This design was run with modified .lib files in place of the original ASAP7 PDK's. Gate delays, capacitances and power were changed (see the excerpt below), so these are not the results of the original ASAP7. The PDK's .lef, .gds and wire RC files are unchanged.

==> src/rtl/spi_slave_responder.sv <==
// rtl/spi_slave_responder.sv - SPI slave endpoint (CPOL=0) with tx buffer and rx word output; optional abort reporting via SPI_SLAVE_FRAME_ERR_EN
module spi_slave_responder #(
    parameter int REG_WIDTH   = 32,
    parameter int SYNC_STAGES = 2
) (
    input  logic                              clk,
    input  logic                              rst,
    input  logic                              s_clk,
    input  logic                              cs_n,
    input  logic                              MOSI,
    output logic                              MISO,
    input  logic [REG_WIDTH-1:0]              tx_data,
    input  logic                              tx_valid,
    output logic                              tx_ready,
    output logic [REG_WIDTH-1:0]              rx_data,
    output logic                              rx_valid,
    output logic                              busy,
    output logic                              underrun
`ifdef SPI_SLAVE_FRAME_ERR_EN
    ,
    output logic                              frame_err,
    output logic [$clog2(REG_WIDTH):0]        rx_bits
`endif
);

    localparam int CW = $clog2(REG_WIDTH) + 1;
    localparam logic [CW-1:0] BIT_LAST = CW'(REG_WIDTH);

    typedef enum logic [1:0] {
        S_IDLE  = 2'd0,
        S_ARM   = 2'd1,
        S_SHIFT = 2'd2,
        S_DONE  = 2'd3
    } state_t;

    state_t                 state_q, state_d;
    logic [SYNC_STAGES-1:0] sclk_sync_q, sclk_sync_d;
    logic [SYNC_STAGES-1:0] cs_sync_q, cs_sync_d;
    logic [SYNC_STAGES-1:0] mosi_sync_q, mosi_sync_d;
    logic                   sclk_hist_q, sclk_hist_d;
    logic [CW-1:0]          bit_cnt_q, bit_cnt_d;
    logic [REG_WIDTH-1:0]   rx_shift_q, rx_shift_d;
    logic [REG_WIDTH-1:0]   tx_shift_q, tx_shift_d;
    logic [REG_WIDTH-1:0]   rx_data_q, rx_data_d;
    logic                   rx_valid_q, rx_valid_d;
    logic                   underrun_q, underrun_d;
    logic [REG_WIDTH-1:0]   tx_buf_q, tx_buf_d;
    logic                   tx_full_q, tx_full_d;

    logic sclk_s, cs_s, mosi_s;
    logic sclk_rise, sclk_fall;
    logic consume, tx_load;

    assign sclk_s    = sclk_sync_q[SYNC_STAGES-1];
    assign cs_s      = cs_sync_q[SYNC_STAGES-1];
    assign mosi_s    = mosi_sync_q[SYNC_STAGES-1];
    assign sclk_rise = sclk_s & ~sclk_hist_q;
    assign sclk_fall = ~sclk_s & sclk_hist_q;
    assign tx_load   = tx_valid & ~tx_full_q;

    assign MISO     = tx_shift_q[REG_WIDTH-1];
    assign tx_ready = ~tx_full_q;
    assign rx_data  = rx_data_q;
    assign rx_valid = rx_valid_q;
    assign busy     = (state_q == S_SHIFT);
    assign underrun = underrun_q;

    // Pin synchronizers plus the s_clk history bit used for edge detection
    always_comb begin
        sclk_sync_d = {sclk_sync_q[SYNC_STAGES-2:0], s_clk};
        cs_sync_d   = {cs_sync_q[SYNC_STAGES-2:0], cs_n};
        mosi_sync_d = {mosi_sync_q[SYNC_STAGES-2:0], MOSI};
        sclk_hist_d = sclk_s;
    end

    // Frame FSM: next state, shift registers, rx capture and tx buffer handshake
    always_comb begin
        state_d    = state_q;
        bit_cnt_d  = bit_cnt_q;
        rx_shift_d = rx_shift_q;
        tx_shift_d = tx_shift_q;
        rx_data_d  = rx_data_q;
        rx_valid_d = 1'b0;
        underrun_d = 1'b0;
        tx_buf_d   = tx_buf_q;
        tx_full_d  = tx_full_q;
        consume    = 1'b0;
        case (state_q)
            S_IDLE: begin
                tx_shift_d = '0;
                bit_cnt_d  = '0;
                if (!cs_s) begin
                    state_d = S_ARM;
                end
            end
            S_ARM: begin
                if (cs_s) begin
                    state_d    = S_IDLE;
                    tx_shift_d = '0;
                end else if (sclk_fall) begin
                    consume    = 1'b1;
                    tx_shift_d = tx_full_q ? tx_buf_q : '0;
                    underrun_d = ~tx_full_q;
                    bit_cnt_d  = '0;
                    rx_shift_d = '0;
                    state_d    = S_SHIFT;
                end
            end
            S_SHIFT: begin
                if (bit_cnt_q == BIT_LAST) begin
                    rx_data_d  = rx_shift_q;
                    rx_valid_d = 1'b1;
                    state_d    = S_DONE;
                end else if (cs_s) begin
                    state_d    = S_IDLE;
                    tx_shift_d = '0;
                end else if (sclk_rise) begin
                    rx_shift_d = {rx_shift_q[REG_WIDTH-2:0], mosi_s};
                    bit_cnt_d  = bit_cnt_q + CW'(1);
                end else if (sclk_fall) begin
                    tx_shift_d = {tx_shift_q[REG_WIDTH-2:0], 1'b0};
                end
            end
            S_DONE: begin
                bit_cnt_d = '0;
                state_d   = cs_s ? S_IDLE : S_ARM;
            end
            default: begin
                state_d = S_IDLE;
            end
        endcase
        // A consume in the same cycle as a load sees the old (empty) buffer; the new word waits
        if (consume) begin
            tx_full_d = 1'b0;
        end
        if (tx_load) begin
            tx_full_d = 1'b1;
            tx_buf_d  = tx_data;
        end
    end

    // State and datapath registers, asynchronously cleared
    always_ff @(posedge clk or posedge rst) begin
        if (rst) begin
            state_q     <= S_IDLE;
            sclk_sync_q <= '0;
            cs_sync_q   <= '1;
            mosi_sync_q <= '0;
            sclk_hist_q <= 1'b0;
            bit_cnt_q   <= '0;
            rx_shift_q  <= '0;
            tx_shift_q  <= '0;
            rx_data_q   <= '0;
            rx_valid_q  <= 1'b0;
            underrun_q  <= 1'b0;
            tx_buf_q    <= '0;
            tx_full_q   <= 1'b0;
        end else begin
            state_q     <= state_d;
            sclk_sync_q <= sclk_sync_d;
            cs_sync_q   <= cs_sync_d;
            mosi_sync_q <= mosi_sync_d;
            sclk_hist_q <= sclk_hist_d;
            bit_cnt_q   <= bit_cnt_d;
            rx_shift_q  <= rx_shift_d;
            tx_shift_q  <= tx_shift_d;
            rx_data_q   <= rx_data_d;
            rx_valid_q  <= rx_valid_d;
            underrun_q  <= underrun_d;
            tx_buf_q    <= tx_buf_d;
            tx_full_q   <= tx_full_d;
        end
    end

`ifdef SPI_SLAVE_FRAME_ERR_EN
    logic          frame_err_q, frame_err_d;
    logic [CW-1:0] rx_bits_q, rx_bits_d;

    assign frame_err = frame_err_q;
    assign rx_bits   = rx_bits_q;

    // Abort detection mirrors the SHIFT branch priority: a completed frame is never an abort
    always_comb begin
        frame_err_d = (state_q == S_SHIFT) && cs_s && (bit_cnt_q != BIT_LAST);
        rx_bits_d   = frame_err_d ? bit_cnt_q : rx_bits_q;
    end

    // Abort report registers
    always_ff @(posedge clk or posedge rst) begin
        if (rst) begin
            frame_err_q <= 1'b0;
            rx_bits_q   <= '0;
        end else begin
            frame_err_q <= frame_err_d;
            rx_bits_q   <= rx_bits_d;
        end
    end
`endif

endmodule

==> config.mk <==
export PLATFORM = asap7
export DESIGN_NAME = spi_slave_responder
export DESIGN_NICKNAME = d
export VERILOG_FILES = /design/src/rtl/spi_slave_responder.sv
export SDC_FILE = /design/constraint.sdc
export NUM_CORES = 1
export LEC_CHECK = 0
export BUFFER_PORTS_ARGS = -buffer_cell BUFx4_ASAP7_75t_R
export CORE_MARGIN = 1.2
export CORE_UTILIZATION = 55
export CORNER = TC
export DETAILED_ROUTE_END_ITERATION = 12
export MAX_ROUTING_LAYER = M5
export PLACE_DENSITY = 0.76
export SLEW_MARGIN = 20
export SYNTH_ARGS = -nofsm -noshare
export SYNTH_HDL_FRONTEND = slang
export SYNTH_SLANG_ARGS = --single-unit
export TC_NLDM_LIB_FILES = /design/modified/asap7sc7p5t_AO_RVT_TT_nldm_211120.lib /design/modified/asap7sc7p5t_INVBUF_RVT_TT_nldm_220122.lib /design/modified/asap7sc7p5t_OA_RVT_TT_nldm_211120.lib /design/modified/asap7sc7p5t_SIMPLE_RVT_TT_nldm_211120.lib /design/modified/asap7sc7p5t_SEQ_RVT_TT_nldm_220123.lib
==> constraint.sdc <==
# times in ps, capacitances in fF
create_clock -name clk -period 1835 [get_ports clk]
set_input_delay 275.25 -clock clk [delete_from_list [all_inputs] [get_ports clk]]
set_output_delay 275.25 -clock clk [all_outputs]
set_load 2 [all_outputs]
==> asap7_excerpts/config.mk <==
# Some lines of asap7/config.mk
# The design's config.mk overrides what is set with ?=.
export DONT_USE_CELLS          = *x1p*_ASAP7* *xp*_ASAP7*
export DONT_USE_CELLS          += SDF* ICG*
export IO_PLACER_H             ?= M4
export IO_PLACER_V             ?= M5
export MIN_ROUTING_LAYER       ?= M2
export MIN_CLK_ROUTING_LAYER   ?= M4
export MAX_ROUTING_LAYER       ?= M7
==> asap7_excerpts/tech.lef <==
# Some lines of asap7/lef/asap7_tech_1x_201209.lef
LAYER M2
  TYPE ROUTING ;
  DIRECTION HORIZONTAL ;
  WIDTH 0.018 ;
  PITCH 0.045 0.036 ;
END M2
LAYER M3
  TYPE ROUTING ;
  DIRECTION VERTICAL ;
  PITCH 0.036 ;
  WIDTH 0.018 ;
END M3
LAYER M4
  TYPE ROUTING ;
  DIRECTION HORIZONTAL ;
  PITCH 0.048 ;
  WIDTH 0.024 ;
END M4
LAYER M5
  TYPE ROUTING ;
  DIRECTION VERTICAL ;
  PITCH 0.048 ;
  WIDTH 0.024 ;
END M5
LAYER M6
  TYPE ROUTING ;
  DIRECTION HORIZONTAL ;
  PITCH 0.064 ;
  WIDTH 0.032 ;
END M6
LAYER M7
  TYPE ROUTING ;
  DIRECTION VERTICAL ;
  PITCH 0.064 ;
  WIDTH 0.032 ;
  TYPE ROUTING ;
  DIRECTION VERTICAL ;
END M7
# Some lines of asap7/lef/asap7sc7p5t_28_R_1x_220121a.lef
SITE asap7sc7p5t
  CLASS CORE ;
  SIZE 0.054 BY 0.270 ;
END asap7sc7p5t
==> asap7_excerpts/setRC.tcl <==
# Some lines of asap7/setRC.tcl
# kohm/um and fF/um, for estimates until the routed wires are extracted.
set_layer_rc -layer M2 -resistance 4.62311E-02 -capacitance 1.84542E-01
set_layer_rc -layer M3 -resistance 3.63251E-02 -capacitance 1.53955E-01
set_layer_rc -layer M4 -resistance 2.03083E-02 -capacitance 1.89434E-01
set_layer_rc -layer M5 -resistance 1.93005E-02 -capacitance 1.71593E-01
set_layer_rc -layer M6 -resistance 1.18619E-02 -capacitance 1.76146E-01
set_layer_rc -layer M7 -resistance 1.25311E-02 -capacitance 1.47030E-01
set_wire_rc -signal -resistance 3.23151E-02 -capacitance 1.73323E-01
set_wire_rc -clock -resistance 5.13971E-02 -capacitance 1.44549E-01
==> asap7_excerpts/modified/cells.lib <==
/* modified .lib: these are not the original PDK's values */
/* Excerpt of the modified library that the flow read. Cells: for some kinds of gate, the type with
   the most instances after synthesis of the first run. It also covers part of the worst setup path
   after layout of the first run. Some of that path's arcs have their delay table, with only the
   index points near the path's slews and loads. The other tables are samples, cut to their first
   index points. Units and nominal conditions, the same in each file, are given once. Other cells,
   attributes and tables are omitted. */
/* /design/modified/asap7sc7p5t_AO_RVT_TT_nldm_211120.lib (modified) */
library (asap7sc7p5t_AO_RVT_TT_nldm_211120) {
  delay_model : table_lookup;
  capacitive_load_unit (1,ff);
  leakage_power_unit : "1pW";
  time_unit : "1ps";
  voltage_unit : "1V";
  nom_voltage : 0.7;
  lu_table_template (delay_template_7x7_x1) {
    variable_1 : input_net_transition;
    variable_2 : total_output_net_capacitance;
  }
  power_lut_template (power_template_7x7_x1) {
    variable_1 : input_transition_time;
    variable_2 : total_output_net_capacitance;
  }
  cell (AO31x2_ASAP7_75t_R) {
    area : 0.23328;
    leakage_power () {
      value : 147.422;
    }
    pin (Y) {
      direction : output;
      function : "(A1 * A2 * A3) + (B)";
      max_capacitance : 92.16;
      timing () {
        related_pin : "A1";
        timing_sense : positive_unate;
        timing_type : combinational;
        cell_rise (delay_template_7x7_x1) {
          index_1 ("5, 10");
          index_2 ("1.44, 2.88");
          values ( \
            "23.4562, 27.6415", \
            "24.9915, 29.1683" \
          );
        }
      }
      internal_power () {
        related_pin : "B";
        when : "(!A1 * !A2 * !A3)";
        rise_power (power_template_7x7_x1) {
          index_1 ("5, 10, 20");
          index_2 ("1.44, 2.88");
          values ( \
            "0.125848, 0.133243", \
            "0.117998, 0.124933", \
            "0.109311, 0.113968" \
          );
        }
      }
    }
    pin (A1) {
      direction : input;
      capacitance : 1.29585;
    }
    pin (A2) {
      direction : input;
      capacitance : 1.2062;
    }
    pin (A3) {
      direction : input;
      capacitance : 1.19416;
    }
    pin (B) {
      direction : input;
      capacitance : 1.06678;
    }
  }
}
/* /design/modified/asap7sc7p5t_INVBUF_RVT_TT_nldm_220122.lib (modified) */
library (asap7sc7p5t_INVBUF_RVT_TT_nldm_211120) {
  lu_table_template (delay_template_7x7_x1) {
    variable_1 : input_net_transition;
    variable_2 : total_output_net_capacitance;
  }
  cell (BUFx2_ASAP7_75t_R) {
    area : 0.0729;
    leakage_power () {
      value : 129.605;
    }
    pin (Y) {
      direction : output;
      function : "A";
      max_capacitance : 92.16;
    }
    pin (A) {
      direction : input;
      capacitance : 0.587707;
    }
  }
  cell (BUFx4_ASAP7_75t_R) {
    area : 0.10206;
    pin (Y) {
      direction : output;
      function : "A";
      max_capacitance : 184.32;
      timing () {
        related_pin : "A";
        timing_sense : positive_unate;
        timing_type : combinational;
        cell_fall (delay_template_7x7_x1) {
          index_1 ("20, 40, 80, 160");
          index_2 ("2.88, 5.76");
          values ( \
            "49.4118, 55.123", \
            "61.0912, 66.7953", \
            "80.0227, 86.0825", \
            "105.898, 112.658" \
          );
        }
      }
    }
    pin (A) {
      direction : input;
      capacitance : 0.592626;
    }
  }
  cell (INVx1_ASAP7_75t_R) {
    area : 0.04374;
    leakage_power () {
      value : 31.7185;
    }
    pin (Y) {
      direction : output;
      function : "!A";
      max_capacitance : 46.08;
    }
    pin (A) {
      direction : input;
      capacitance : 0.719116;
    }
  }
  cell (INVx2_ASAP7_75t_R) {
    area : 0.05832;
    pin (Y) {
      direction : output;
      function : "!A";
      max_capacitance : 92.16;
      timing () {
        related_pin : "A";
        timing_sense : negative_unate;
        timing_type : combinational;
        cell_fall (delay_template_7x7_x1) {
          index_1 ("80, 160");
          index_2 ("5.76, 11.52");
          values ( \
            "42.1062, 60.3333", \
            "55.9964, 80.9955" \
          );
        }
      }
    }
    pin (A) {
      direction : input;
      capacitance : 1.38366;
    }
  }
  cell (INVx3_ASAP7_75t_R) {
    area : 0.0729;
    pin (Y) {
      direction : output;
      function : "!A";
      max_capacitance : 92.16;
      timing () {
        related_pin : "A";
        timing_sense : negative_unate;
        timing_type : combinational;
        cell_fall (delay_template_7x7_x1) {
          index_1 ("160, 320");
          index_2 ("23.04, 46.08");
          values ( \
            "95.7274, 139.034", \
            "128.99, 187.274" \
          );
        }
      }
    }
    pin (A) {
      direction : input;
      capacitance : 2.04956;
    }
  }
}
/* /design/modified/asap7sc7p5t_OA_RVT_TT_nldm_211120.lib (modified) */
library (asap7sc7p5t_OA_RVT_TT_nldm_211120) {
  lu_table_template (delay_template_7x7_x1) {
    variable_1 : input_net_transition;
    variable_2 : total_output_net_capacitance;
  }
  power_lut_template (power_template_7x7_x1) {
    variable_1 : input_transition_time;
    variable_2 : total_output_net_capacitance;
  }
  cell (OA21x2_ASAP7_75t_R) {
    area : 0.10206;
    leakage_power () {
      value : 168.931;
    }
    pin (Y) {
      direction : output;
      function : "(A1 * B) + (A2 * B)";
      max_capacitance : 92.16;
      timing () {
        related_pin : "A1";
        timing_sense : positive_unate;
        timing_type : combinational;
        cell_rise (delay_template_7x7_x1) {
          index_1 ("5, 10");
          index_2 ("1.44, 2.88, 5.76");
          values ( \
            "25.0315, 29.4081, 37.0044", \
            "26.8364, 31.21, 38.7969" \
          );
        }
      }
      internal_power () {
        related_pin : "B";
        when : "(!A1 * A2)";
        rise_power (power_template_7x7_x1) {
          index_1 ("5, 10, 20");
          index_2 ("1.44, 2.88");
          values ( \
            "0.111561, 0.116952", \
            "0.109182, 0.114411", \
            "0.106495, 0.108915" \
          );
        }
      }
    }
    pin (A1) {
      direction : input;
      capacitance : 0.654527;
    }
    pin (A2) {
      direction : input;
      capacitance : 0.690171;
    }
    pin (B) {
      direction : input;
      capacitance : 0.675732;
    }
  }
}
/* /design/modified/asap7sc7p5t_SIMPLE_RVT_TT_nldm_211120.lib (modified) */
library (asap7sc7p5t_SIMPLE_RVT_TT_nldm_211120) {
  lu_table_template (delay_template_7x7_x1) {
    variable_1 : input_net_transition;
    variable_2 : total_output_net_capacitance;
  }
  cell (AND5x1_ASAP7_75t_R) {
    area : 0.11664;
    leakage_power () {
      value : 51.8232;
    }
    pin (Y) {
      direction : output;
      function : "(A * B * C * D * E)";
      max_capacitance : 368.64;
      timing () {
        related_pin : "A";
        timing_sense : positive_unate;
        timing_type : combinational;
        cell_rise (delay_template_7x7_x1) {
          index_1 ("5, 10");
          index_2 ("5.76, 11.52, 23.04");
          values ( \
            "79.8428, 113.964, 180.184", \
            "81.4522, 115.554, 181.831" \
          );
        }
      }
    }
    pin (A) {
      direction : input;
      capacitance : 0.3969;
    }
    pin (B) {
      direction : input;
      capacitance : 0.3601;
    }
    pin (C) {
      direction : input;
      capacitance : 0.359385;
    }
    pin (D) {
      direction : input;
      capacitance : 0.360493;
    }
    pin (E) {
      direction : input;
      capacitance : 0.388868;
    }
  }
  cell (NAND2x1_ASAP7_75t_R) {
    area : 0.08748;
    leakage_power () {
      value : 59.3031;
    }
    pin (Y) {
      direction : output;
      function : "(!A) + (!B)";
      max_capacitance : 46.08;
    }
    pin (A) {
      direction : input;
      capacitance : 0.772343;
    }
    pin (B) {
      direction : input;
      capacitance : 0.772458;
    }
  }
  cell (NAND2x2_ASAP7_75t_R) {
    area : 0.1458;
    pin (Y) {
      direction : output;
      function : "(!A) + (!B)";
      max_capacitance : 92.16;
      timing () {
        related_pin : "A";
        timing_sense : negative_unate;
        timing_type : combinational;
        cell_rise (delay_template_7x7_x1) {
          index_1 ("80, 160");
          index_2 ("2.88, 5.76, 11.52");
          values ( \
            "59.305, 74.9772, 99.7226", \
            "81.9591, 103.274, 137.707" \
          );
        }
      }
    }
    pin (A) {
      direction : input;
      capacitance : 1.4992;
    }
    pin (B) {
      direction : input;
      capacitance : 1.59083;
    }
  }
  cell (NOR2x1_ASAP7_75t_R) {
    area : 0.08748;
    leakage_power () {
      value : 60.7265;
    }
    pin (Y) {
      direction : output;
      function : "(!A * !B)";
      max_capacitance : 46.08;
      timing () {
        related_pin : "A";
        timing_sense : negative_unate;
        timing_type : combinational;
        cell_rise (delay_template_7x7_x1) {
          index_1 ("5, 10");
          index_2 ("0.72, 1.44");
          values ( \
            "11.965, 15.582", \
            "13.9035, 17.549" \
          );
        }
      }
    }
    pin (A) {
      direction : input;
      capacitance : 1.16158;
    }
    pin (B) {
      direction : input;
      capacitance : 1.17993;
    }
  }
  cell (OR3x2_ASAP7_75t_R) {
    area : 0.10206;
    leakage_power () {
      value : 116.71;
    }
    pin (Y) {
      direction : output;
      function : "(A) + (B) + (C)";
      max_capacitance : 92.16;
      timing () {
        related_pin : "A";
        timing_sense : positive_unate;
        timing_type : combinational;
        cell_rise (delay_template_7x7_x1) {
          index_1 ("5, 10");
          index_2 ("1.44, 2.88");
          values ( \
            "26.8468, 32.5285", \
            "29.9344, 35.6046" \
          );
        }
      }
    }
    pin (A) {
      direction : input;
      capacitance : 0.597375;
    }
    pin (B) {
      direction : input;
      capacitance : 0.556623;
    }
    pin (C) {
      direction : input;
      capacitance : 0.586275;
    }
  }
  cell (TIEHIx1_ASAP7_75t_R) {
    area : 0.04374;
    leakage_power () {
      value : 0.63132;
    }
    pin (H) {
      direction : output;
      function : "1";
    }
  }
}
/* /design/modified/asap7sc7p5t_SEQ_RVT_TT_nldm_220123.lib (modified) */
library (asap7sc7p5t_SEQ_RVT_TT_nldm_220123) {
  lu_table_template (delay_template_7x7) {
    variable_1 : input_net_transition;
    variable_2 : total_output_net_capacitance;
  }
  power_lut_template (passive_power_template_7x1) {
    variable_1 : input_transition_time;
  }
  cell (DFFASRHQNx1_ASAP7_75t_R) {
    area : 0.37908;
    leakage_power () {
      value : 216.416;
    }
    pin (QN) {
      direction : output;
      function : "IQN";
      max_capacitance : 46.08;
      timing () {
        related_pin : "CLK";
        timing_sense : non_unate;
        timing_type : rising_edge;
        cell_rise (delay_template_7x7) {
          index_1 ("10, 20, 40");
          index_2 ("5.76, 11.52, 23.04");
          values ( \
            "143.084, 186.057, 267.482", \
            "149.029, 192.038, 273.187", \
            "158.902, 201.868, 283.296" \
          );
        }
      }
    }
    pin (CLK) {
      direction : input;
      capacitance : 0.462899;
      internal_power () {
        when : "(!D * !RESETN * !SETN * !QN)";
        rise_power (passive_power_template_7x1) {
          index_1 ("5, 10, 20");
          values ( \
            "0.283035, 0.279954, 0.274782" \
          );
        }
      }
    }
    pin (D) {
      direction : input;
      capacitance : 0.561679;
    }
    pin (RESETN) {
      direction : input;
      capacitance : 0.73979;
    }
    pin (SETN) {
      direction : input;
      capacitance : 1.07945;
    }
    ff (IQN,IQNN) {
      clear : "!SETN";
      clocked_on : "CLK";
      next_state : "!D";
      preset : "!RESETN";
    }
  }
}
The following results are with the modified .lib, not the original.
### The excerpt's cells in the synthesized netlist of the first run

Instances and area:

| cell | count | area of all instances (um^2) |
|---|---|---|
| DFFASRHQNx1 | 146 | 55.346 |
| INVx1 | 113 | 4.943 |
| NAND2x1 | 72 | 6.299 |
| OA21x2 | 67 | 6.838 |
| BUFx2 | 48 | 3.499 |
| AND5x1 | 35 | 4.082 |
| AO31x2 | 32 | 7.465 |
| NOR2x1 | 29 | 2.537 |
| OR3x2 | 20 | 2.041 |
| NAND2x2 | 2 | 0.292 |
| INVx3 | 2 | 0.146 |
| INVx2 | 1 | 0.058 |
| TIEHIx1 | 1 | 0.044 |
| types not in the excerpt (23) | 171 | 27.994 |
| all cells | 739 | 121.583 |

### Slew, load and delay along the final worst setup path of the first run

Loads are pin plus wire capacitance. Wire resistance can move a delay away from a plain table lookup.

| launch | value |
|---|---|
| path kind | register to output |
| clock arrival at the launching flip-flop | 146.7 ps |

Arcs:

| cell | pins | edge in and out | input wire delay (ps) | slew at the input (ps) | output load (fF) | cell delay (ps) |
|---|---|---|---|---|---|---|
| DFFASRHQNx1 | CLK->QN | rise->rise | 0.0 | 27.9 | 10.22 | 185.5 |
| INVx3 | A->Y | rise->fall | 1.7 | 185.9 | 29.08 | 108.0 |
| NAND2x2 | A->Y | fall->rise | 3.1 | 149.4 | 8.29 | 113.8 |
| INVx2 | A->Y | rise->fall | 0.4 | 136.7 | 6.33 | 53.9 |
| BUFx4 | A->Y | fall->fall | 0.8 | 65.6 | 2.50 | 72.3 |

| at the end point | value |
|---|---|
| arrival | 686.7 ps |
| data required time | 1,559.8 ps |
| setup slack | 873.0 ps |

The following results are with the modified .lib, not the original.
==> impl.org, run 1 <==
** Worst setup path
- The number of buffers and inverters on the critical path is 3.
- Of all nets on the critical path, the largest fanout is 23.
- Broken down by cell family, the worst path's largest delay share belongs to buffers and inverters.
- Critical path's slowest cell :: DFFASRHQNx1
- Worst endpoint required time :: 1560 ps
- Worst r2r path cells :: 5
- The critical path is of the flip-flop to output pin type.
- Reg2reg setup slack :: 1100 ps
- STA classifies the critical path startpoint as a flip-flop.
- In this run the number of cells on the critical path is 4.
- The largest single stage delay on the critical path is 185 ps.
- RR Startpoint :: state_q[1]
- Data arrives at the worst endpoint at 687 ps.
- Chain of cells forming the critical path :: INVx3, NAND2x2, INVx2, BUFx4
- The worst setup path is captured at an output pin.
- End point of the critical path :: busy
- R2R Path End :: bit_cnt_q[3]
- Launch point of the worst path :: state_q[1]

** Global routing
- The first global-routing pass estimated 3450 um of wire.
- The number of global-route vias before repair was 6,983.
- Summed over all layers, the global routing overflow is 0.
- Global-route total usage across every layer :: 0.113
- Entering global routing, the biggest net connects 80 pins.

** Drt
- After detailed routing, the average wire length per cell comes to 2.02 um.
- The final route contains 7,653 vias.
- Wire length on M2 :: 836 um
- Routed Antenna Nets :: 0
- Detailed-routed wire length on M4 :: 167 um
- After detailed routing, the number of remaining DRC violations is 0.
- M3 wire len :: 1050 um
- The first detailed-routing pass ran for 4 iterations.
- Number of DRC markers in iteration 0 :: 260
- After detailed routing, the number of vias per cell comes to 7.35.
- Routed WL :: 2100 um

** Yosys
- Synthesis handed over a netlist of 739 instances.
- Cell accounting for the most synthesized area :: DFFASRHQNx1
- Synth warn :: 1
- Number of distinct library cells after synthesis :: 36
- The synthesized netlist occupies a cell area of 122 sq um.
- Fraction of post-synthesis cell area in the top cell type by area :: 0.455
- Primary FF master, synth :: DFFASRHQNx1
- Synthesis inferred 146 register bits.
- Of all flip-flops after synthesis, the portion carrying an async set or reset was 1.00.
- Of the synthesized area, sequential elements account for 0.455.
- Synthesized area per cell :: 0.165 sq um
- Synth area leaders :: DFFASRHQNx1 (46%), OA221x2 (12%), AO31x2 (6.1%), OA21x2 (5.6%), NAND2x1 (5.2%)

** STA
- Setup repair after global routing left no endpoint under its margin.
- Number of endpoints with negative hold slack in the final report :: 0
- Worst slew pin tran :: 249 ps
- On the final layout, the worst hold slack is 84.5 ps.
- Slew Limit Fails :: 0
- For the finished layout, the period the worst path requires is 962 ps.
- Setup violations remaining at the end of the flow were counted as 0.
- Least setup slack across all paths after layout :: 873 ps
- Sum of negative setup slack :: 0 ps
- For the final database, setup skew stands at 9.24 ps.
- Measured against its own limit, the worst slew margin works out to 0.221.
- Based on the critical path, the design can be clocked at up to 1.04 GHz.
- Crit share post-route :: 0.524

** Die
- Placeable core region :: 216 sq um
- Die height :: 17.3 um
- Initial Utilization :: 0.564
- Number of I/O pins :: 75
- In this run the horizontal extent of the chip is 17.3 um.
- Standard-cell rows :: 54
- The die covers 298 sq um.

** Clock tree
- Buffers inserted to repair hold after CTS numbered 0.
- The number of gates resized after CTS was 0.
- Worst skew pair latency :: 149 ps
- Sink count of the clock tree :: 146
- Number of buffers between clock root and the deepest sink :: 2
- The H-tree generated during clock tree synthesis spans 4 levels.
- Buffers inserted during clock tree synthesis total 17.
- Clock tree from TritonCTS :: built
- Root Buffer :: BUFx4
- Clock-pin slew was measured on the worst setup and hold paths at 28 ps.
- Setup Fix Bufs, Post-CTS :: 0

** Final layout
- The area growth from synthesis to layout is 14.4%.
- Of the cells placed in the final design, the portion with a size suffix greater than 1 is 0.350.
- In the final design database the tool counted 958 nets.
- The finished layout holds 1,041 standard cells, fillers aside.
- 0 antenna diodes ended up in the layout.

** Job
- Number of maximum-capacitance constraint violations :: 0

** Pwr
- PwrDens :: 1700 mW/mm^2
- Across the VDD grid, the largest voltage drop is 0.000698 V.
- Lkg Pwr :: 84.9 nW

** Worst hold path
- Min-delay worst type :: flip-flop to flip-flop

** Run status
- The flow ran to the end, and the final reports show no timing, DRC or antenna violations.

** Placed design
- Final weighted congestion in routability-driven placement :: 0.584
- Total placed cells including tap cells :: 1,009
- Before CTS, the worst setup slack after placement is 1042 ps.
- Number of buffers inserted by port buffering :: 74
- Once detailed placement completed, the half-perimeter wirelength came to 1320 um.
-- flip-flops by register name, indices dropped and copies added (netlist names) --
signal,cells
bit_cnt_q,6
cs_sync_q,2
mosi_sync_q,2
rx_data,32
rx_shift_q,32
rx_valid,1
sclk_hist_q,1
sclk_sync_q,2
state_q,2
tx_buf_q,32
tx_full_q,1
tx_shift_q,32
underrun,1
-- layer usage --
metal  track usage  up-vias  share of wire
M5          0.0204        0          0.020
M3           0.169      431           0.50
M2           0.212     4338           0.40
M4          0.0269       52          0.080
M7               -        -              0
M1               -     2832              -
M6               -        0              0
-- synth_stat cells, types with 2 or more instances --
library cell and instances:
BUFx3 13, OAI21x1 2, OA31x2 4, AND2x2 5, NOR2x1 29, BUFx2 48, AND3x1 4, AO31x2 32
AND5x1 35, AO21x1 6, BUFx4f 3, OA21x2 67, OR3x2 20, NAND2x2 2, INVx3 2, INVx1 113
OA211x2 3, BUFx6f 10, OA221x2 60, OAI22x1 32, OR3x1 12, OR5x1 3, NAND2x1 72, DFFASRHQNx1 146
AO221x1 5
-- placed cells by master (no fill, tap or decap), types with 32 or more instances in the layout --
cell type | netlist | routed
AO31x2 | 32 | 32
TIEHIx1 | 1 | 146
AND5x1 | 35 | 35
NAND2x1 | 72 | 72
DFFASRHQNx1 | 146 | 146
OA21x2 | 67 | 67
INVx1 | 113 | 111
OA221x2 | 60 | 60
BUFx4 | 0 | 75
OAI22x1 | 32 | 32
-- worst min path at each step --
stage	from	endpoint	depth (start not counted)	slack [ps]
final	sclk_sync_q[0]	sclk_sync_q[1]	1	84
after global routing	mosi_sync_q[0]	mosi_sync_q[1]	1	89
after CTS	cs_sync_q[0]	cs_sync_q[1]	1	85
after detailed placement	cs_sync_q[0]	cs_sync_q[1]	1	86
after global placement	cs_sync_q[0]	cs_sync_q[1]	1	84
after floorplan	cs_sync_q[0]	cs_sync_q[1]	1	84
-- report_power, final --
group,total [mW],internal (mW),switching [mW]
sequential,0.0957,0.0843,0.0114
combinational,0.0468,0.0175,0.0292
clock,0.0935,0.0519,0.0415
total,0.236,0.154,0.0821
-- kinds of logic (layout without fill, tap and decap cells) --
logic type | Yosys count | after routing | share of synthesized area
AND/OR/NAND/NOR | 188 | 188 | 0.151
buffers and inverters | 190 | 239 | 0.0953
AO/OA/AOI/OAI | 214 | 214 | 0.298
flip-flops | 146 | 146 | 0.455
other | 1 | 146 | 0.000360
-- stage by stage --
step / area [sq um] / total power, mW / util
3_3_place_gp: 134 / 0.144 / 0.619
2_1_floorplan: 128 / 0.139 / -
3_5_place_dp: 134 / 0.144 / 0.621
6_report: 139 / 0.236 / 0.645
4_1_cts: 139 / 0.237 / 0.645
5_1_grt: 139 / 0.243 / 0.645
-- area by class of cell --
class	instances	area, sq um
fillers	1064	76.6
clock buffers	20	4.18
multi-input cells	402	54.6
flip-flops and latches	146	55.3
repair buffers	91	9.21
clock inverters	12	1.02
tie cells	146	6.39
well taps	108	3.15
inverters	116	5.21
(Power assumes the default switching activity.)
==> run 2: changes to the inputs <==
- PLACE_DENSITY: 0.76 -> 0.79
- clock period: 1835 -> 790 ps (I/O delays scaled with it)
The following results are with the modified .lib, not the original.
==> impl.org, run 2 (synthesis results as in run 1) <==
** STA
- Of the available clock period, the critical path in the final layout requires 0.823.
- Max Clock Skew :: 8.33 ps (was 9.24 ps)
- Unrepaired setup endpoints after global routing :: false (unchanged)
- The headroom to the max-slew limit came to 0.280 (was 0.221).
- The number of failing hold endpoints at the final stage is 0 (unchanged).
- Worst slew pin tran :: 230 ps (was 249 ps)
- The total count of max-transition violations in the final report is 0 (unchanged).
- Time the final worst path needs with I/O delays and setup :: 650 ps
- Least setup slack across all paths after layout :: 140 ps (was 873 ps)
- Timing-limited maximum frequency :: 1.54 GHz
- Sum of negative setup slack :: 0 ps (unchanged)
- Endpoints failing setup :: 0 (unchanged)

** Worst setup path
- The worst stage delay on the critical path came to 182 ps (was 185 ps).
- R2R Path End :: bit_cnt_q[3] (unchanged)
- The minimum setup slack among reg-to-reg paths came to 174 ps (was 1100 ps).
- Dominant delay contributor by cell family on the critical path :: flip-flops (was buffers and inverters)
- Chain of cells forming the critical path: INVx3, NAND2x2, INVx2, BUFx4 (unchanged).
- The data required time of the critical path was 672 ps (was 1560 ps).
- Class of the most critical setup path :: flip-flop to output pin (unchanged)
- The critical path launch point type is a flip-flop (unchanged).
- Arrival time of the worst setup path :: 531 ps (was 687 ps)
- Buf+Inv Stages, Crit Path :: 3 (unchanged)
- The cell at the slowest stage of the critical path is DFFASRHQNx1 (unchanged).
- The endpoint class of the critical path is an output pin (unchanged).
- Largest fanout on the critical path :: 13 (was 23)
- The startpoint of the lowest-slack register-to-register path was state_q[1] (unchanged).
- The logic depth of the worst register-to-register path was 5 (unchanged).

** Die
- Area enclosed by the die boundary :: 298 sq um (unchanged)
- Chip Width :: 17.3 um (unchanged)
- The starting utilization of the core area came to 0.564 (unchanged).
- The total number of placement rows was 54 (unchanged).
- The height of the die came to 17.3 um (unchanged).
- Number of I/O pins :: 75 (unchanged)
- Placeable core region :: 216 sq um (unchanged)

** Clock tree
- Number of instances resized during post-cts repair :: 0 (unchanged)
- Clock tree from TritonCTS :: built (unchanged)
- The clock transition time at the flip-flop clock pins of the worst setup and hold paths was 26 ps (was 28 ps).
- The root cell of the clock tree was BUFx4 (unchanged).
- Sink count of the clock tree :: 146 (unchanged)
- The post-CTS setup buffer count came to 0 (unchanged).
- Cts-stage hold buffer count :: 24 (was 0)
- Worst skew pair latency :: 147 ps (was 149 ps)
- Number of buffers between clock root and the deepest sink :: 2 (unchanged)
- CTS HTree Levels :: 4 (unchanged)
- The number of buffers created by CTS came to 17 (unchanged).

** Global routing
- The wire length of the first global-routing pass is 3410 um (was 3450 um).
- The overflow left after global routing was 0 (unchanged).
- The aggregate global-route resource usage came to 0.111 (was 0.113).
- The number of global-route vias before repair is 7,148 (was 6,983).
- Maximum number of pins on one net before global-route repair :: 65 (was 80)

** Drt
- The number of nets with antenna violations after detailed routing came to 0 (unchanged).
- Routed WL :: 2120 um (was 2100 um)
- Drt first pass iters :: 4 (unchanged)
- DRC :: 0 (unchanged)
- Number of DRC markers in iteration 0 :: 170 (was 260)
- Wire per inst :: 1.95 um (was 2.02 um)
- The average via count per standard cell is 7.22 (was 7.35).
- The overall via count from detail_route was 7,875 (was 7,653).

** Final layout
- Most used cells in the layout excluding fill and tap cells :: DFFASRHQNx1 (146), TIEHIx1 (146), INVx1 (111) (unchanged)
- Final #Nets :: 1,007 (was 958)
- Share of final-layout standard cells stronger than drive strength 1 :: 0.383 (was 0.350)
- Seq. cell area :: 55.3 sq um (unchanged)
- Layout Area Growth over Synthesis :: 18.4% (was 14.4%)
- Area of the multi-input gates :: 54.6 sq um (unchanged)
- Fill cell instance count of the final layout :: 1,007 (was 1,064)
- The antenna cell count was 0 (unchanged).

** Run status
- Outcome: finished, final reports clean (unchanged).

** Pwr
- The post-route total power was 0.564 mW (was 0.236 mW).
- PwrDens :: 3920 mW/mm^2 (was 1700 mW/mm^2)
- The worst vdd rail ir drop was 0.00168 V (was 0.000698 V).
- Lkg Pwr :: 91.9 nW (was 84.9 nW)

** Placed design
- The number of buffer cells added on primary ports was 74 (unchanged).
- Post-detail-place hpwl :: 1340 um (was 1320 um)
- Place WS :: 184 ps (was 1042 ps)
- The final weighted congestion in routability-driven placement is 0.574 (was 0.584).

** Worst hold path
- The type of the most critical hold path is input pin to async pin (was flip-flop to flip-flop).

** Job
- The number of maximum-capacitance constraint violations is 0 (unchanged).
-- run 2: final cells by class --
cell class              count  area share
flip-flops and latches    146       0.384
multi-input cells         402       0.379
repair buffers            140      0.0952
tie cells                 146      0.0444
inverters                 116      0.0364
clock buffers              23      0.0340
well taps                 108      0.0219
clock inverters             9     0.00456
-- run 2: worst register-to-register path, stage by stage (launching register included) --
cell	delay (ps)
DFFASRHQNx1	182
INVx3	46
BUFx3	124
OA211x2	117
OR5x1	96
OAI21x1	16
-- run 2: metrics by stage --
stage | utilization | std cells | area, sq um | hold slack, ps
2_1_floorplan | - | 884 | 128 | 83.7
3_3_place_gp | 0.622 | 1012 | 134 | 84.4
3_5_place_dp | 0.624 | 1014 | 135 | 84.8
4_1_cts | 0.658 | 1070 | 142 | 0.0289
5_1_grt | 0.667 | 1090 | 144 | 16.8
6_report | 0.667 | 1090 | 144 | 19.1
-- run 2: layer usage --
| metal | routed length [um] | vias up | GRT usage | share of wire |
|---|---|---|---|---|
| M7 | 0 | - | - | 0 |
| M6 | 0 | 0 | - | 0 |
| M5 | 38 | 0 | 0.0192 | 0.018 |
| M4 | 189 | 43 | 0.0239 | 0.089 |
| M3 | 1080 | 441 | 0.175 | 0.51 |
| M2 | 809 | 4461 | 0.201 | 0.38 |
| M1 | - | 2930 | - | - |
-- run 2: where the power goes --
group / total [mW] / switching [mW] / leakage [nW] / internal, mW
sequential: 0.222 / 0.0260 / 17.1 / 0.196
combinational: 0.115 / 0.0694 / 67.3 / 0.0451
clock: 0.228 / 0.0920 / 7.44 / 0.136
-- run 2: worst max path at each step --
stage | slack (ps) | end | cells past startpoint | start
floorplan | 248 | cs_sync_q[0] | 1 | rst
global placement | 185 | bit_cnt_q[3] | 5 | state_q[1]
detailed placement | 184 | bit_cnt_q[3] | 5 | state_q[1]
CTS | 137 | busy | 4 | state_q[1]
global route | 119 | busy | 4 | state_q[1]
finish | 140 | busy | 4 | state_q[1]
==> run 3: changes to the inputs <==
- clock period: 790 -> 577 ps (I/O delays scaled with it)
The following results are with the modified .lib, not the original.
==> impl.org, run 3 (synthesis results as in run 1) <==
** Die
- Number of I/O pins :: 75 (unchanged)
- Placeable core region :: 216 sq um (unchanged)
- Standard-cell rows :: 54 (unchanged)
- The total die area came to 298 sq um (unchanged).
- Die height :: 17.3 um (unchanged)
- The starting utilization of the core area is 0.564 (unchanged).
- The chip width came to 17.3 um (unchanged).

** Worst setup path
- The largest fanout on the critical path came to 17 (was 13).
- Chain of cells forming the critical path: BUFx6f, NAND2x2, INVx2, BUFx4 (was INVx3, NAND2x2, INVx2, BUFx4).
- Class of the most critical setup path :: flip-flop to output pin (unchanged)
- Startpoint type of the worst setup path :: flip-flop (unchanged)
- The endpoint arrival time on the critical path came to 469 ps (was 531 ps).
- Critical Path End Type :: output pin (unchanged)
- Reg2reg setup slack :: 66 ps (was 174 ps)
- Longest individual stage delay on the worst path :: 125 ps (was 182 ps)
- The gate family responsible for the most delay along the worst path was buffers and inverters (was flip-flops).
- The data required time of the critical path was 490 ps (was 672 ps).
- Critical path's slowest cell :: DFFASRHQNx1 (unchanged)
- The number of buffer and inverter instances along the worst setup path was 3 (unchanged).

** STA
- Crit share post-route :: 0.962
- Unrepaired setup endpoints after global routing: false (unchanged).
- The smallest clock period supported by the final layout is computed as 555 ps.
- Relative slew margins :: 0.307 (was 0.280)
- The number of failing hold endpoints at the final stage came to 0 (unchanged).
- The worst clock skew was 9.48 ps (was 8.33 ps).
- The count of final setup violators came to 0 (unchanged).
- Timing-limited maximum frequency :: 1.80 GHz
- Worst slew pin tran :: 222 ps (was 230 ps)
- The total negative setup slack was 0 ps (unchanged).
- The least setup slack across all paths after layout came to 21.9 ps (was 140 ps).
- Slew Limit Fails :: 0 (unchanged)

** Drt
- The detailed-routed wire length on M3 was 1100 um (was 1080 um).
- The overall via count from detail_route came to 7,923 (was 7,875).
- Drt first pass iters :: 4 (unchanged)
- Number of DRC markers in iteration 0 :: 277 (was 170)
- The number of nets with antenna violations after detailed routing is 0 (unchanged).
- Detailed-routed wire length on M4 :: 160 um (was 189 um)
- Routed WL :: 2150 um (was 2120 um)
- DRC :: 0 (unchanged)
- The average via count per standard cell is 6.99 (was 7.22).
- Wire per inst :: 1.90 um (was 1.95 um)
- The routed length on M2 came to 839 um (was 809 um).

** Final layout
- Finished Cell Area :: 147 sq um (was 144 sq um)
- The final-stage net count was 1,051 (was 1,007).
- The antenna cell count was 0 (unchanged).
- Post-route core utilization :: 0.682 (was 0.667)
- Share of final-layout standard cells stronger than drive strength 1 :: 0.408 (was 0.383)
- The fill cell total of the finished layout was 962 (was 1,007).
- The area added between synthesis and finish came to 21.1% (was 18.4%).
- Most used cells in the layout excluding fill and tap cells :: DFFASRHQNx1 (146), TIEHIx1 (146), INVx1 (112) (was DFFASRHQNx1 (146), TIEHIx1 (146), INVx1 (111))
- Seq. cell area :: 55.3 sq um (unchanged)
- Area of the multi-input gates :: 54.6 sq um (unchanged)

** Global routing
- Maximum number of pins on one net before global-route repair :: 80 (was 65)
- The aggregate global-route resource usage came to 0.116 (was 0.111).
- The number of global-route vias before repair came to 7,451 (was 7,148).
- The wire length of the first global-routing pass is 3550 um (was 3410 um).
- Grt total ovfl :: 0 (unchanged)

** Pwr
- Lkg Pwr :: 94.6 nW (was 91.9 nW)
- The reported net switching power is 0.252 mW (was 0.187 mW).
- The clock share of power came to 0.394 (was 0.404).
- The internal power was 0.519 mW (was 0.377 mW).
- Relative contribution of sequential cells to total power :: 0.393 (about the same)
- Peak supply drop :: 0.00194 V (was 0.00168 V)
- The combinational share of power came to 0.213 (was 0.203).
- Fraction of power spent switching nets :: 0.327 (was 0.332)
- The power density over the cells came to 5240 mW/mm^2 (was 3920 mW/mm^2).

** Placed design
- The cell area after placement was 135 sq um (about the same).
- The number of buffer cells added on primary ports is 74 (unchanged).
- The pre-CTS setup slack was 80.4 ps (was 184 ps).
- The final weighted congestion in routability-driven placement came to 0.570 (was 0.574).
- The half-perimeter wire length of the detailed placement result is 1360 um (was 1340 um).

** Clock tree
- Number of buffers between clock root and the deepest sink :: 2 (unchanged)
- The clock latency on the worst-skew pair is 147 ps (about the same).
- Clock tree from TritonCTS :: built (unchanged)
- The root cell of the clock tree is BUFx4 (unchanged).
- CTS HTree Levels :: 4 (unchanged)
- The number of buffers created by CTS came to 17 (unchanged).
- The clock sink count came to 146 (unchanged).
- Clock edge transition at the registers on the reported setup and hold paths :: 26 ps (about the same)

** Worst hold path
- The type of the most critical hold path is input pin to async pin (unchanged).

** Run status
- Outcome :: finished, final reports clean (unchanged)

** Job
- The number of maximum-capacitance constraint violations is 0 (unchanged).
-- run 3: cell types whose count changed in the layout (fill, tap and decap cells not counted), moves of 2 or more --
cell / before / now
BUFx12: 3 / 0
BUFx3: 16 / 18
BUFx6f: 6 / 13
BUFx2: 41 / 78
BUFx8: 1 / 3
INVx4: 2 / 0
-- run 3: power by group through the flow --
stage | Combinational, mW | Clock, mW | Sequential, mW
after floorplan | 0.137 | 0 | 0.305
after global placement | 0.150 | 0 | 0.310
after detailed placement | 0.152 | 0 | 0.310
after CTS | 0.162 | 0.306 | 0.303
after global routing | 0.173 | 0.315 | 0.305
final | 0.164 | 0.304 | 0.303
-- run 3: repair_timing --
item	in CTS	in global routing
cloned	1	0
hold endpoints to repair	111	1
hold buffers	76	1
resized for setup	1	2
setup endpoints to repair	1	1
setup buffers	2	2
-- run 3: path summary, 6_finish.rpt --
kind	startpoint	to	depth (start not counted)
worst min register to register	sclk_sync_q[0]	sclk_sync_q[1]	1
worst max register to register	sclk_sync_q[1]	rx_shift_q[21]	5
worst min-delay path	rst	rx_data[20]	4
max in group asynchronous	rst	rx_shift_q[9]	6
worst max-delay path	state_q[0]	busy	4
min in group clk	tx_data[20]	tx_buf_q[20]	4
-- run 3: worst register-to-register path: stages (launching register included) --
cell and delay, ps:
DFFASRHQNx1 155, INVx3 44, AND3x1 103, BUFx6f 73, AND5x1 67, OR3x2 35
-- run 3: per-stage QoR --
stage,power (mW),hold WS [ps],instances
floorplan,0.442,68.2,884
global placement,0.460,85.0,1019
detailed placement,0.462,84.8,1019
CTS,0.770,1.64,1129
global route,0.793,3.42,1133
finish,0.771,9.95,1133
-- run 3: final cells by class --
| cell class | count | share of cell area |
|---|---|---|
| clock buffer | 24 | 0.0335 |
| clock inverter | 7 | 0.00307 |
| inverter | 116 | 0.0356 |
| multi-input combinational | 402 | 0.371 |
| sequential | 146 | 0.376 |
| tap | 108 | 0.0214 |
| tie | 146 | 0.0434 |
| timing repair buffer | 183 | 0.116 |
| timing repair inverter | 1 | 0.000297 |
-- run 3: routing by layer --
layer | track usage | part of all wire | vias to the layer above
M7 | - | 0 | -
M6 | - | 0 | 0
M5 | 0.0242 | 0.023 | 0
M4 | 0.0227 | 0.074 | 51
M3 | 0.182 | 0.51 | 388
M2 | 0.207 | 0.39 | 4467
M1 | - | - | 3017
